File: src/rtl/serial_add_ctrl.sv
`default_nettype none
// ============================================================================
// Module   : serial_add_ctrl
// Purpose  : Bit-serial adder controller driving one full adder, LSB first.
// Revision : 1.0 - initial release
// ============================================================================

module full_adder (
    input  logic i_a,
    input  logic i_b,
    input  logic i_c,
    output logic o_s,
    output logic o_c
);
    assign o_s = i_a ^ i_b ^ i_c;
    assign o_c = (i_a & i_b) | (i_c & (i_a ^ i_b));
endmodule

module serial_add_ctrl #(
    parameter int WIDTH = 8
) (
    input  logic             clk,
    input  logic             rst,
    input  logic             start,
    input  logic [WIDTH-1:0] a,
    input  logic [WIDTH-1:0] b,
    input  logic             c_in,
    output logic             busy,
    output logic             done,
    output logic [WIDTH-1:0] sum,
    output logic             c_out,
    output logic             overflow
);
    localparam int               c_CNT_W = (WIDTH > 1) ? $clog2(WIDTH) : 1;
    localparam logic [c_CNT_W-1:0] c_LAST = c_CNT_W'(WIDTH - 1);
    localparam logic [c_CNT_W-1:0] c_ONE  = c_CNT_W'(1);

    localparam logic [1:0] c_IDLE = 2'd0;
    localparam logic [1:0] c_RUN  = 2'd1;
    localparam logic [1:0] c_DONE = 2'd2;

    logic [1:0]         r_state;
    logic [WIDTH-1:0]   r_a;
    logic [WIDTH-1:0]   r_b;
    logic [WIDTH-1:0]   r_acc;
    logic               r_carry;
    logic [c_CNT_W-1:0] r_cnt;

    logic w_s;
    logic w_c;

    full_adder u_fa (
        .i_a (r_a[0]),
        .i_b (r_b[0]),
        .i_c (r_carry),
        .o_s (w_s),
        .o_c (w_c)
    );

    always_ff @(posedge clk or posedge rst) begin
        if (rst) begin
            r_state  <= c_IDLE;
            r_a      <= '0;
            r_b      <= '0;
            r_acc    <= '0;
            r_carry  <= 1'b0;
            r_cnt    <= '0;
            busy     <= 1'b0;
            done     <= 1'b0;
            sum      <= '0;
            c_out    <= 1'b0;
            overflow <= 1'b0;
        end else begin
            case (r_state)
                c_IDLE, c_DONE: begin
                    done <= 1'b0;
                    if (start) begin
                        r_a     <= a;
                        r_b     <= b;
                        r_carry <= c_in;
                        r_acc   <= '0;
                        r_cnt   <= '0;
                        busy    <= 1'b1;
                        r_state <= c_RUN;
                    end else begin
                        r_state <= c_IDLE;
                    end
                end
                c_RUN: begin
                    r_a     <= r_a >> 1;
                    r_b     <= r_b >> 1;
                    r_acc   <= {w_s, r_acc[WIDTH-1:1]};
                    r_carry <= w_c;
                    r_cnt   <= r_cnt + c_ONE;
                    if (r_cnt == c_LAST) begin
                        // r_carry still holds the carry into the MSB here
                        sum      <= {w_s, r_acc[WIDTH-1:1]};
                        c_out    <= w_c;
                        overflow <= r_carry ^ w_c;
                        busy     <= 1'b0;
                        done     <= 1'b1;
                        r_state  <= c_DONE;
                    end
                end
                default: begin
                    busy    <= 1'b0;
                    done    <= 1'b0;
                    r_state <= c_IDLE;
                end
            endcase
        end
    end
endmodule

`default_nettype wire

File: config.mk
export PLATFORM = asap7
export DESIGN_NAME = serial_add_ctrl
export DESIGN_NICKNAME = d
export VERILOG_FILES = /design/src/rtl/serial_add_ctrl.sv
export SDC_FILE = /design/constraint.sdc
export NUM_CORES = 1
export LEC_CHECK = 0
export ABC_AREA = 1
export BUFFER_PORTS_ARGS = -buffer_cell BUFx2_ASAP7_75t_R
export CORE_MARGIN = 1.2
export CORE_UTILIZATION = 30
export CORNER = BC
export CTS_BUF_LIST = BUFx2_ASAP7_75t_R
export CTS_CLUSTER_SIZE = 24
export DETAILED_ROUTE_END_ITERATION = 8
export GPL_TIMING_DRIVEN = 0
export HOLD_SLACK_MARGIN = 3.0
export SLEW_MARGIN = 5
export SYNTH_ARGS = -nofsm -noshare
export SYNTH_HDL_FRONTEND = slang
export SYNTH_HIERARCHICAL = 1
export SYNTH_MINIMUM_KEEP_SIZE = 0
export SYNTH_SLANG_ARGS = --single-unit
File: constraint.sdc
# times in ps, capacitances in fF
create_clock -name clk -period 190 [get_ports clk]
set_input_delay 28.5 -clock clk [delete_from_list [all_inputs] [get_ports clk]]
set_output_delay 28.5 -clock clk [all_outputs]
set_load 0.5 [all_outputs]
==> results of run 1 <==
## cell families after synthesis
logic type / synth area share
other: 0.00142
AO/OA/AOI/OAI: 0.166
AND/OR/NAND/NOR: 0.228
flip-flops: 0.493
buffers and inverters: 0.0947
adder cells (fa/ha/maj): 0.00663
XOR/XNOR: 0.0104
## layer usage
| metal | up-vias | global-route usage |
|---|---|---|
| M1 | 778 | - |
| M2 | 1094 | 0.106 |
| M3 | 89 | 0.0823 |
| M4 | 16 | 0.0220 |
| M5 | 0 | 0.0118 |
| M6 | 0 | 0 |
| M7 | - | 0 |
## repair_timing
item / 4_1_cts / 5_1_grt
hold buffers: 17 / 0
setup endpoints to repair: 0 / 0
endpoints found under the hold margin: 17 / 0
## power by group
part / leakage (uW) / switching, uW / internal [uW]
registers: 0.00448 / 75.5 / 503
logic: 0.0117 / 583 / 330
clock network: 0.000294 / 103 / 44.2
total: 0.0165 / 761 / 878
## per-stage QoR
step                      std cells  total power (uW)   util  hold slack, ps  cell area (um2)
after global placement          347              1500  0.377            37.5             36.8
after floorplan                 244              1370      -            29.4             32.5
after detailed placement        347              1500  0.377            37.7             36.8
final                           371              1640  0.395            9.03             38.6
after global routing            371              1720  0.395            6.63             38.6
after CTS                       371              1650  0.395            8.75             38.6
## path summary, 6_finish.rpt
check | from | to | slack, ps | depth (start not counted)
min | b[3] | r_b[3]$_DFFE_PP0P_ | 9 | 4
max reg2reg | r_state[0]$_DFFE_PP0P_ | sum[5]$_DFFE_PP0P_ | 13 | 5
min in group asynchronous | rst | sum[6]$_DFFE_PP0P_ | 51 | 2
max | r_state[0]$_DFFE_PP0P_ | sum[5]$_DFFE_PP0P_ | 13 | 5
max in group asynchronous | rst | r_a[1]$_DFFE_PP0P_ | 99 | 2
min reg2reg | r_acc[1]$_DFFE_PP0P_ | r_acc[1]$_DFFE_PP0P_ | 37 | 1
## cell usage in the layout (no fill, tap or decap)
cell type | Yosys | layout
BUFx6f | 1 | 1
NAND2x1 | 47 | 47
BUFx2 | 5 | 59
INVx3 | 3 | 3
OAI21x1 | 11 | 11
OAI22x1 | 10 | 10
FAx1 | 1 | 1
AOI21x1 | 2 | 2
INVx1 | 42 | 42
TIEHIx1 | 1 | 40
NAND3x1 | 12 | 12
NOR2x1 | 5 | 5
AOI22x1 | 14 | 14
BUFx3 | 4 | 4
XNOR2x2 | 2 | 2
DFFASRHQNx1 | 40 | 40
INVx2 | 0 | 1
OA21x2 | 1 | 1
NOR3x1 | 1 | 1
NOR2x2 | 2 | 2
AND2x2 | 1 | 1
## flip-flops by register name, indices dropped and copies added, names as in the netlist
register and count:
r_acc 7, r_a 8, r_b 8, overflow 1, c_out 1, sum 8, busy 1, r_state 2
r_carry 1, r_cnt 3
## critical path, delay by kind of cell (launching register included)
kind	cells	cell delay (ps)
DFF	1	58
buffers and inverters	2	59
AOI/OAI and AO/OA	1	11
and+or+nand+nor	2	33
## cell type report
type | instances | area share
timing repair buffer | 48 | 0.0907
tap | 72 | 0.0544
inverter | 45 | 0.0533
sequential | 40 | 0.393
buffer | 10 | 0.0223
multi-input combinational | 109 | 0.328
clock buffer | 6 | 0.0113
tie | 40 | 0.0454
clock inverter | 1 | 0.00151
==> Implementation_results.wiki, run 1 <==
{| class="wikitable"
! Metric !! Value
|-
| Type of element capturing the critical path || flop
|-
| Worst slack, placed || 18.6 ps
|-
| Gpl congestion || 0.503
|-
| Max cap viols || 0
|-
| Start-to-end type of the worst setup path || reg -> reg
|-
| Synth top area share || 0.493
|-
| Mapped Cells || 205
|-
| Slowest stage delay, CP || 58 ps
|-
| Wire length of the first global-routing pass || 908 um
|-
| Mean cell area of the mapped netlist || 0.150 um2
|-
| Layout area overhead || 25.3%
|-
| Layout cell share with drive strength beyond 1 || 0.247
|-
| # DRC || 0
|-
| Number of core rows || 36
|-
| Routed via count || 1977
|-
| Root Buffer || BUFx2
|-
| Top sig layer || M5
|-
| Setup repair bufs after CTS || 0
|-
| Highest achievable clock rate || 5650 MHz
|-
| Area of the die || 157 um2
|-
| Synth warnings || 33
|-
| Post-DP HPWL || 376 um
|-
| Number of library cell types mapped by synthesis || 20
|-
| Critical-path cell list || INVx1 -> NAND2x1 -> BUFx2 -> OAI21x1 -> NAND2x1
|-
| Total global routing track utilization || 0.0451
|-
| Critical path peak fanout || 10
|-
| Synth Flop Type || DFFASRHQNx1
|-
| Required @ worst endpoint || 216 ps
|-
| Insertion delay to the later sink of the worst-skew pair || 40 ps
|-
| Post-layout net count || 320
|-
| Die Span X || 12.5 um
|-
| Post-synthesis cell type with the largest combined area || DFFASRHQNx1
|-
| Number of gates given a new drive strength after cts || 0
|-
| Final setup vio count || 0
|-
| Final period util || 0.932
|-
| RSZ-0062 raised after global routing || false
|-
| Filler instances || 494
|-
| Dominant cell by count in the synthesized netlist || NAND2x1
|-
| FFs w/ async S/R, synth || 1.00
|-
| Floorplan die height || 12.5 um
|-
| Area of the mapped netlist || 30.8 um2
|-
| Number of top-level pins || 32
|-
| Worst-path clk slew || 27 ps
|-
| Clock period minus worst slack || 177 ps
|-
| Sequential fraction of the synthesis area || 0.493
|-
| Number of iterations in the first detailed-routing pass || 3
|-
| Final routed wire length divided by cell count || 1.44 um
|-
| Area of the multi-input gates || 12.7 um2
|-
| Final sum of negative setup slack || 0 ps
|-
| Core region area || 97.6 um2
|-
| Number of pins exceeding their max-slew limit in the final report || 0
|-
| Wl on M2 || 223 um
|-
| Antenna diodes || 0
|-
| Total count of hold-check failures in the final report || 0
|-
| Startpoint type of the worst setup path || flop
|-
| Initial core utilization || 0.315
|-
| Register area || 15.2 um2
|-
| Most instantiated cells after synthesis || 47 x NAND2x1, 42 x INVx1, 40 x DFFASRHQNx1, 14 x AOI22x1, 12 x NAND3x1
|-
| Initial drt markers || 52
|-
| Seq cells post-synth || 40
|-
| Worst-case clock skew || 3.93 ps
|-
| Worst hold-check path type || in -> reg
|-
| H-tree levels || 2
|-
| Top area cells in the synthesized netlist || DFFASRHQNx1 49%, NAND2x1 13%, AOI22x1 6.6%
|-
| Crit path max-delay cell type || DFFASRHQNx1
|-
| Power density cells || 42500 nW/um2
|-
| Most common cell type on the critical path || NAND2x1
|-
| Vias in the first global route || 1954
|-
| TritonCTS sink count || 40
|-
| Status || completed
|-
| Buffers on Ports || 31
|-
| Post-route setup slack || 13.0 ps
|-
| Signal arrival time at the worst endpoint || 203 ps
|-
| Remaining global-route overflow || 0
|-
| Pin count of the biggest net entering global routing || 41
|-
| Leak pwr || 0.0165 uW
|-
| DRT antenna net count || 0
|-
| M4 wirelength from detailed routing || 57 um
|-
| Slew at the pin closest to its max-slew limit || 256 ps
|-
| TritonCTS clock tree || built
|-
| Number of buffers created by CTS || 5
|-
| Via/cell ratio || 5.33
|-
| Wire length reported by the detailed router || 533 um
|-
| Maximum ir drop on the vdd rail || 10.9 mV
|-
| CTS Buffer Depth || 2
|-
| Max-Slew Margin vs Limit || 0.200
|-
| Routed M3 length || 240 um
|}
Note: power is estimated with default switching activity, not from simulation.
==> run 2: changes to the inputs <==
SYNTH_HIERARCHICAL = unset   (was 1)
SYNTH_MINIMUM_KEEP_SIZE = unset   (was 0)
==> run 2 against run 1 <==
Against the previous run:
- sequential power decreased by 0.9%
- area after synthesis decreased by 0.71%
- total power decreased by 1.1%
- cell area increased by 0.53%
- cell count unchanged
- core utilization increased by 0.21 points
==> Implementation_results.wiki, run 2 <==
{| class="wikitable"
! Metric !! Value
|-
| Status || completed
|-
| Post-route total power || 1620 uW (-1.1%)
|-
| Most common cell type on the critical path || NAND2x2
|-
| CTS Buffer Depth || 2 (unchanged)
|-
| Floorplan die height || 12.5 um (-0.29%)
|-
| Layout cell share with drive strength beyond 1 || 0.271 (+0.0234)
|-
| Number of top-level pins || 32 (unchanged)
|-
| Worst-path clk slew || 27 ps (about the same)
|-
| Number of core rows || 36 (unchanged)
|-
| Number of iterations in the first detailed-routing pass || 2 (-1)
|-
| Buffers plus inverters on the worst setup path || 2 (unchanged)
|-
| Internal power || 880 uW (+0.32%)
|-
| Sequential share of power || 0.354 (about the same)
|-
| RSZ-0062 raised after global routing || false
|-
| Wire length reported by the detailed router || 512 um (-3.9%)
|-
| Routed via count || 1954 (-1.2%)
|-
| Logic pwr share || 0.551 (-0.006)
|-
| Switching power as a share of total power || 0.457 (-0.00753)
|-
| Via/cell ratio || 5.27 (-1.2%)
|-
| Insertion delay to the later sink of the worst-skew pair || 40 ps (about the same)
|-
| Initial drt markers || 53 (+1.9%)
|-
| Die Span X || 12.5 um (-0.29%)
|-
| Final setup vio count || 0 (unchanged)
|-
| M4 wirelength from detailed routing || 32 um (-44%)
|-
| Post-Place Cell Area || 36.6 um2 (-0.59%)
|-
| Root Buffer || BUFx2
|-
| Worst hold-check path type || in -> reg
|-
| Post-DP HPWL || 364 um (-3.3%)
|-
| Max-Slew Margin vs Limit || 0.207 (+0.00689)
|-
| Post-synthesis cell type with the largest combined area || DFFASRHQNx1
|-
| TritonCTS sink count || 40 (unchanged)
|-
| Number of buffers created by CTS || 5 (unchanged)
|-
| Pin count of the biggest net entering global routing || 41 (unchanged)
|-
| Top area cells in the synthesized netlist || DFFASRHQNx1 50%, NAND2x1 12%, AOI22x1 7.2%
|-
| Critical-path cell list || NAND2x2 -> INVx5 -> NOR2x2 -> BUFx6f -> NAND2x1 -> NAND2x2
|-
| Clock Power Share || 0.094 (+0.004)
|-
| # DRC || 0 (unchanged)
|-
| Number of library cell types mapped by synthesis || 23 (+15%)
|-
| Seq cells post-synth || 40 (unchanged)
|-
| Total count of hold-check failures in the final report || 0 (unchanged)
|-
| Initial core utilization || 0.313 (-0.00223)
|-
| H-tree levels || 2 (unchanged)
|-
| Buffers on Ports || 31 (unchanged)
|-
| Mapped Cells || 200 (-2.4%)
|-
| Highest achievable clock rate || 5540 MHz (-1.9%)
|-
| Final period util || 0.950 (+0.0184)
|-
| Area of the mapped netlist || 30.6 um2 (-0.71%)
|-
| Maximum ir drop on the vdd rail || 10.1 mV (-8.2%)
|-
| Slew at the pin closest to its max-slew limit || 254 ps (-2.20 ps)
|-
| Number of gates given a new drive strength after cts || 0 (unchanged)
|-
| Max cap viols || 0 (unchanged)
|-
| Post-layout net count || 319 (-0.31%)
|-
| Final sum of negative setup slack || 0 ps (unchanged)
|-
| Antenna diodes || 0 (unchanged)
|-
| Synth Flop Type || DFFASRHQNx1
|-
| DRT antenna net count || 0 (unchanged)
|-
| Power density cells || 41800 nW/um2 (-1.6%)
|-
| Synth top area share || 0.496 (+0.00353)
|-
| TritonCTS clock tree || built
|-
| Dominant cell by count in the synthesized netlist || NAND2x1
|-
| Leak pwr || 0.0169 uW (+2.8%)
|-
| Critical path peak fanout || 10 (unchanged)
|-
| Final routed wire length divided by cell count || 1.38 um (-3.9%)
|-
| Commonest non-fill, non-tap cells in the layout || 60 x BUFx2, 43 x NAND2x1, 42 x INVx1
|-
| Layout area overhead || 26.9%
|-
| Largest registers || r_a x8, r_b x8, sum x8
|-
| Filler instances || 499 (+1.0%)
|-
| Wl on M2 || 209 um (-6.3%)
|-
| Routed M3 length || 245 um (+2.1%)
|-
| Synth warnings || 1 (-97%)
|-
| Gpl congestion || 0.540 (+7.4%)
|-
| Design area || 38.8 um2 (+0.53%)
|-
| Total global routing track utilization || 0.0436 (-0.00154)
|-
| Startpoint type of the worst setup path || flop
|-
| Required @ worst endpoint || 217 ps (about the same)
|-
| Wire length of the first global-routing pass || 853 um (-6.1%)
|-
| Mean cell area of the mapped netlist || 0.153 um2 (+1.8%)
|-
| Worst-case clock skew || 3.62 ps (-0.304 ps)
|-
| Area of the die || 156 um2 (-0.57%)
|-
| Slowest stage delay, CP || 60 ps (about the same)
|-
| Crit path max-delay cell type || DFFASRHQNx1
|-
| Vias in the first global route || 1907 (-2.4%)
|-
| Sequential fraction of the synthesis area || 0.496 (+0.00353)
|-
| Most instantiated cells after synthesis || 43 x NAND2x1, 42 x INVx1, 40 x DFFASRHQNx1, 15 x AOI22x1, 11 x NAND3x1
|-
| Signal arrival time at the worst endpoint || 207 ps (+4 ps)
|-
| Switching power summed over all nets || 741 uW (-2.7%)
|-
| Start-to-end type of the worst setup path || reg -> reg
|-
| Type of element capturing the critical path || flop
|-
| Most common cell after layout, fill and taps aside || BUFx2
|-
| Remaining global-route overflow || 0 (unchanged)
|-
| FFs w/ async S/R, synth || 1.00 (unchanged)
|-
| Clock period minus worst slack || 181 ps (+3.50 ps)
|-
| Top cell family by delay on the critical path || simple AND/OR/NAND/NOR gates
|-
| Number of pins exceeding their max-slew limit in the final report || 0 (unchanged)
|-
| Core region area || 97.6 um2 (unchanged)
|}
-- run 2: layer usage --
metal / up-vias / share of wire / GRT usage
M7: - / 0 / 0
M6: 0 / 0 / 0
M5: 0 / 0.047 / 0.0207
M4: 22 / 0.063 / 0.0159
M3: 59 / 0.48 / 0.0823
M2: 1099 / 0.41 / 0.0955
M1: 774 / - / -
-- run 2: tightest hold or removal path: cells and delay by family --
kind / cells / cell delay [ps]
AO/OA/AOI/OAI: 1 / 6
buffers and inverters: 3 / 28
-- run 2: area by class of cell --
cell class	instances	area [um2]	area share
Buffer	9	0.773	0.0199
Clock buffer	7	0.510	0.0132
Clock inverter	1	0.0583	0.00150
Inverter	44	2.00	0.0515
Multi-Input combinational cell	106	12.6	0.324
Sequential cell	40	15.2	0.391
Tap cell	72	2.10	0.0541
Tie cell	40	1.75	0.0451
Timing Repair Buffer	52	3.85	0.0992
-- run 2: logic make-up after synthesis --
logic type | count (synthesis) | share of synthesized area
other cells | 1 | 0.00143
flops | 40 | 0.496
buf+inv | 53 | 0.0906
compound gates | 38 | 0.168
xor+xnor | 2 | 0.0105
simple gates | 65 | 0.226
fa+ha+maj | 1 | 0.00668
-- run 2: power by group through the flow --
stage / clock [uW] / sequential (uW) / combinational (uW)
after global routing: 167 / 583 / 947
after floorplan: 0 / 578 / 759
after global placement: 0 / 584 / 874
final: 153 / 574 / 894
after CTS: 157 / 575 / 892
after detailed placement: 0 / 585 / 882
-- run 2: worst paths after layout --
check,cells after the start,slack (ps),from,end
worst min register to register,1,38,r_b[7]$_DFFE_PP0P_,r_b[7]$_DFFE_PP0P_
worst min-delay path,4,8,a[7],r_a[7]$_DFFE_PP0P_
max in group asynchronous,2,101,rst,r_state[0]$_DFFE_PP0P_
worst max-delay path,6,9,r_state[0]$_DFFE_PP0P_,r_b[0]$_DFFE_PP0P_
worst max register to register,6,9,r_state[0]$_DFFE_PP0P_,r_b[0]$_DFFE_PP0P_
min in group asynchronous,2,47,rst,r_b[2]$_DFFE_PP0P_
-- run 2: timing repair --
action	in CTS	in global routing
setup buffers	0	4
hold endpoints to repair	17	0
hold buffers	17	0
pin swaps	1	1
setup endpoints to repair	2	9
-- run 2: stage by stage --
stage                     worst slack, ps  hold slack [ps]  utilization  std cells
after floorplan                      18.8             28.0            -        239
after global placement               4.83             37.8        0.375        342
after detailed placement             4.47             37.9        0.375        342
after CTS                           0.203             7.55        0.394        367
after global routing                 3.97             5.93        0.397        371
final                                9.47             8.22        0.397        371
==> run 3: changes to the inputs <==
PLACE_DENSITY = 0.61   (was unset)
==> run 3 against run 2 <==
Against the previous run:
- core utilization down 0.27 points
- clock skew decreased by 0.54 ps
- fmax shrank 2.4%
- die area is the same
- wire length shrank 2.1%
- global-route usage fell by 0.12 points
- cell area is 0.68% lower
- cell count shrank 0.81%
- total power shrank 0.43%
- register-to-register slack worse by 4 ps
- flip-flop and latch count stayed put
- critical endpoint unchanged
==> Implementation_results.wiki, run 3 (same netlist as run 2, synthesis figures left out) <==
{| class="wikitable"
! Metric !! Value
|-
| Status || completed
|-
| Total global routing track utilization || 0.0424 (-0.00115)
|-
| RSZ-0062 raised after global routing || false
|-
| DRT antenna net count || 0 (unchanged)
|-
| Post-layout net count || 316 (-0.94%)
|-
| Power density cells || 41900 nW/um2 (+0.24%)
|-
| Logic pwr share || 0.550 (about the same)
|-
| Worst hold-check path type || in -> reg
|-
| Layout cell share with drive strength beyond 1 || 0.264 (-0.00739)
|-
| Maximum ir drop on the vdd rail || 10.0 mV (-0.41%)
|-
| Total count of hold-check failures in the final report || 0 (unchanged)
|-
| Largest registers || r_a x8, r_b x8, sum x8
|-
| Max cap viols || 0 (unchanged)
|-
| Pin count of the biggest net entering global routing || 41 (unchanged)
|-
| Slew at the pin closest to its max-slew limit || 248 ps (-5.44 ps)
|-
| Finished Core Util || 0.395 (-0.00269)
|-
| Initial core utilization || 0.313 (unchanged)
|-
| TritonCTS clock tree || built
|-
| Worst r2r path cells || 6 (unchanged)
|-
| Post-DP HPWL || 359 um (-1.5%)
|-
| # DRC || 0 (unchanged)
|-
| Critical-path cell list || NAND2x2 -> INVx5 -> NOR2x2 -> BUFx6f -> NAND2x1 -> NAND2x2
|-
| Die Span X || 12.5 um (unchanged)
|-
| Antenna diodes || 0 (unchanged)
|-
| Final sum of negative setup slack || 0 ps (unchanged)
|-
| Start point of the worst min-delay path || a[3]
|-
| Root Buffer || BUFx2
|-
| Wire length reported by the detailed router || 501 um (-2.1%)
|-
| Wire length of the first global-routing pass || 849 um (-0.47%)
|-
| Type of element capturing the critical path || flop
|-
| Sequential share of power || 0.355 (about the same)
|-
| H-tree levels || 2 (unchanged)
|-
| Signal arrival time at the worst endpoint || 211 ps (+4 ps)
|-
| Remaining global-route overflow || 0 (unchanged)
|-
| Vias in the first global route || 1885 (-1.2%)
|-
| Area of the die || 156 um2 (unchanged)
|-
| Post-route total power || 1610 uW (-0.43%)
|-
| Floorplan die height || 12.5 um (unchanged)
|-
| CTS Buffer Depth || 2 (unchanged)
|-
| Hold-critical path endpoint || r_a[3]$_DFFE_PP0P_
|-
| Required @ worst endpoint || 216 ps (about the same)
|-
| Startpoint type of the worst setup path || flop
|-
| Post-Place Cell Area || 36.6 um2 (unchanged)
|-
| Start-to-end type of the worst setup path || reg -> reg
|-
| Launching point of the worst reg2reg path || r_state[0]$_DFFE_PP0P_
|-
| Switching power summed over all nets || 739 uW (-0.28%)
|-
| Design area || 38.5 um2 (-0.68%)
|-
| Crit path max-delay cell type || DFFASRHQNx1
|-
| Number of buffers created by CTS || 5 (unchanged)
|-
| Worst-case clock skew || 3.09 ps (-0.538 ps)
|-
| Insertion delay to the later sink of the worst-skew pair || 39 ps (about the same)
|-
| Final std cells w/o fill || 368 (-0.81%)
|-
| Layout area overhead || 26.0%
|-
| Number of core rows || 36 (unchanged)
|-
| Most common cell type on the critical path || NAND2x2
|-
| Highest achievable clock rate || 5410 MHz (-2.4%)
|-
| Initial drt markers || 24 (-55%)
|-
| Final period util || 0.973 (+0.0230)
|-
| Via/cell ratio || 5.30 (+0.71%)
|-
| Hold path cells || 4 (unchanged)
|-
| Final setup vio count || 0 (unchanged)
|-
| Critical path peak fanout || 10 (unchanged)
|-
| Routed via count || 1952 (-0.10%)
|-
| Core region area || 97.6 um2 (unchanged)
|-
| TritonCTS sink count || 40 (unchanged)
|-
| Number of top-level pins || 32 (unchanged)
|-
| Internal power || 875 uW (-0.56%)
|-
| Number of pins exceeding their max-slew limit in the final report || 0 (unchanged)
|-
| Commonest non-fill, non-tap cells in the layout || 60 x BUFx2, 43 x NAND2x1, 42 x INVx1
|-
| Clock Power Share || 0.095 (about the same)
|-
| Switching power as a share of total power || 0.458 (+0.000693)
|-
| Max-Slew Margin vs Limit || 0.224 (+0.0170)
|-
| Gpl congestion || 0.547 (+1.4%)
|-
| Final routed wire length divided by cell count || 1.36 um (-1.4%)
|-
| Placed cell count || 342 (unchanged)
|-
| Register-to-register setup slack || 5 ps (-4 ps)
|-
| Clock period minus worst slack || 185 ps (+4.37 ps)
|-
| Number of iterations in the first detailed-routing pass || 2 (unchanged)
|-
| Buffers on Ports || 31 (unchanged)
|-
| Reg-to-reg endpoint || r_b[0]$_DFFE_PP0P_
|-
| Most common cell after layout, fill and taps aside || BUFx2
|-
| Slowest stage delay, CP || 56 ps (-4 ps)
|-
| Worst-path clk slew || 26 ps (about the same)
|-
| Number of gates given a new drive strength after cts || 0 (unchanged)
|-
| Leak pwr || 0.0166 uW (-2.3%)
|}
-- run 3: power by group through the flow --
stage	combinational (uW)	sequential (uW)	clock, uW
2_1_floorplan	759	578	0
3_3_place_gp	873	584	0
3_5_place_dp	879	586	0
4_1_cts	889	575	155
5_1_grt	941	580	164
6_report	888	573	153
-- run 3: cell type report --
| type | instances | area [um2] |
|---|---|---|
| Multi-Input combinational cell | 106 | 12.6 |
| Sequential cell | 40 | 15.2 |
| Tie cell | 40 | 1.75 |
| Fill cell | 499 | 59.1 |
| Timing Repair Buffer | 49 | 3.59 |
| Inverter | 44 | 2.00 |
| Clock buffer | 7 | 0.510 |
| Tap cell | 72 | 2.10 |
| Clock inverter | 1 | 0.0583 |
| Buffer | 9 | 0.773 |
-- run 3: worst max path at each step --
stage | from | to | slack [ps] | cells past startpoint
floorplan | r_state[0]$_DFFE_PP0P_ | r_b[0]$_DFFE_PP0P_ | 19 | 6
global placement | r_state[0]$_DFFE_PP0P_ | r_b[0]$_DFFE_PP0P_ | 5 | 6
detailed placement | r_state[0]$_DFFE_PP0P_ | r_b[0]$_DFFE_PP0P_ | 5 | 6
CTS | r_state[0]$_DFFE_PP0P_ | r_a[0]$_DFFE_PP0P_ | 0.08 | 6
global route | r_state[0]$_DFFE_PP0P_ | r_a[0]$_DFFE_PP0P_ | 0.6 | 6
finish | r_state[0]$_DFFE_PP0P_ | r_b[0]$_DFFE_PP0P_ | 5 | 6
-- run 3: worst max-delay path: cells and delay by family, from the launching register on --
kind          cells  cell delay [ps]
flops             1               56
simple gates      4               73
buf+inv           2               37
-- run 3: layer usage --
layer,track usage,up-vias,routed length [um],share of wire
M7,0,-,0,0
M6,0,0,0,0
M4,0.0154,21,36,0.072
M3,0.0785,61,229,0.46
M5,0.0169,0,20,0.040
M2,0.0978,1102,215,0.43
M1,-,768,-,-
-- run 3: stage by stage --
| stage | hold slack (ps) | setup WS (ps) |
|---|---|---|
| final | 8.33 | 5.10 |
| after global routing | 6.48 | 0.604 |
| after detailed placement | 37.9 | 5.06 |
| after global placement | 37.7 | 4.92 |
| after floorplan | 28.0 | 18.8 |
| after CTS | 7.98 | 0.0845 |
-- run 3: repair_timing --
item | 4_1_cts | 5_1_grt
setup endpoints to repair | 0 | 9
hold buffers | 17 | 0
endpoints found under the hold margin | 17 | 0
setup buffers | 0 | 1
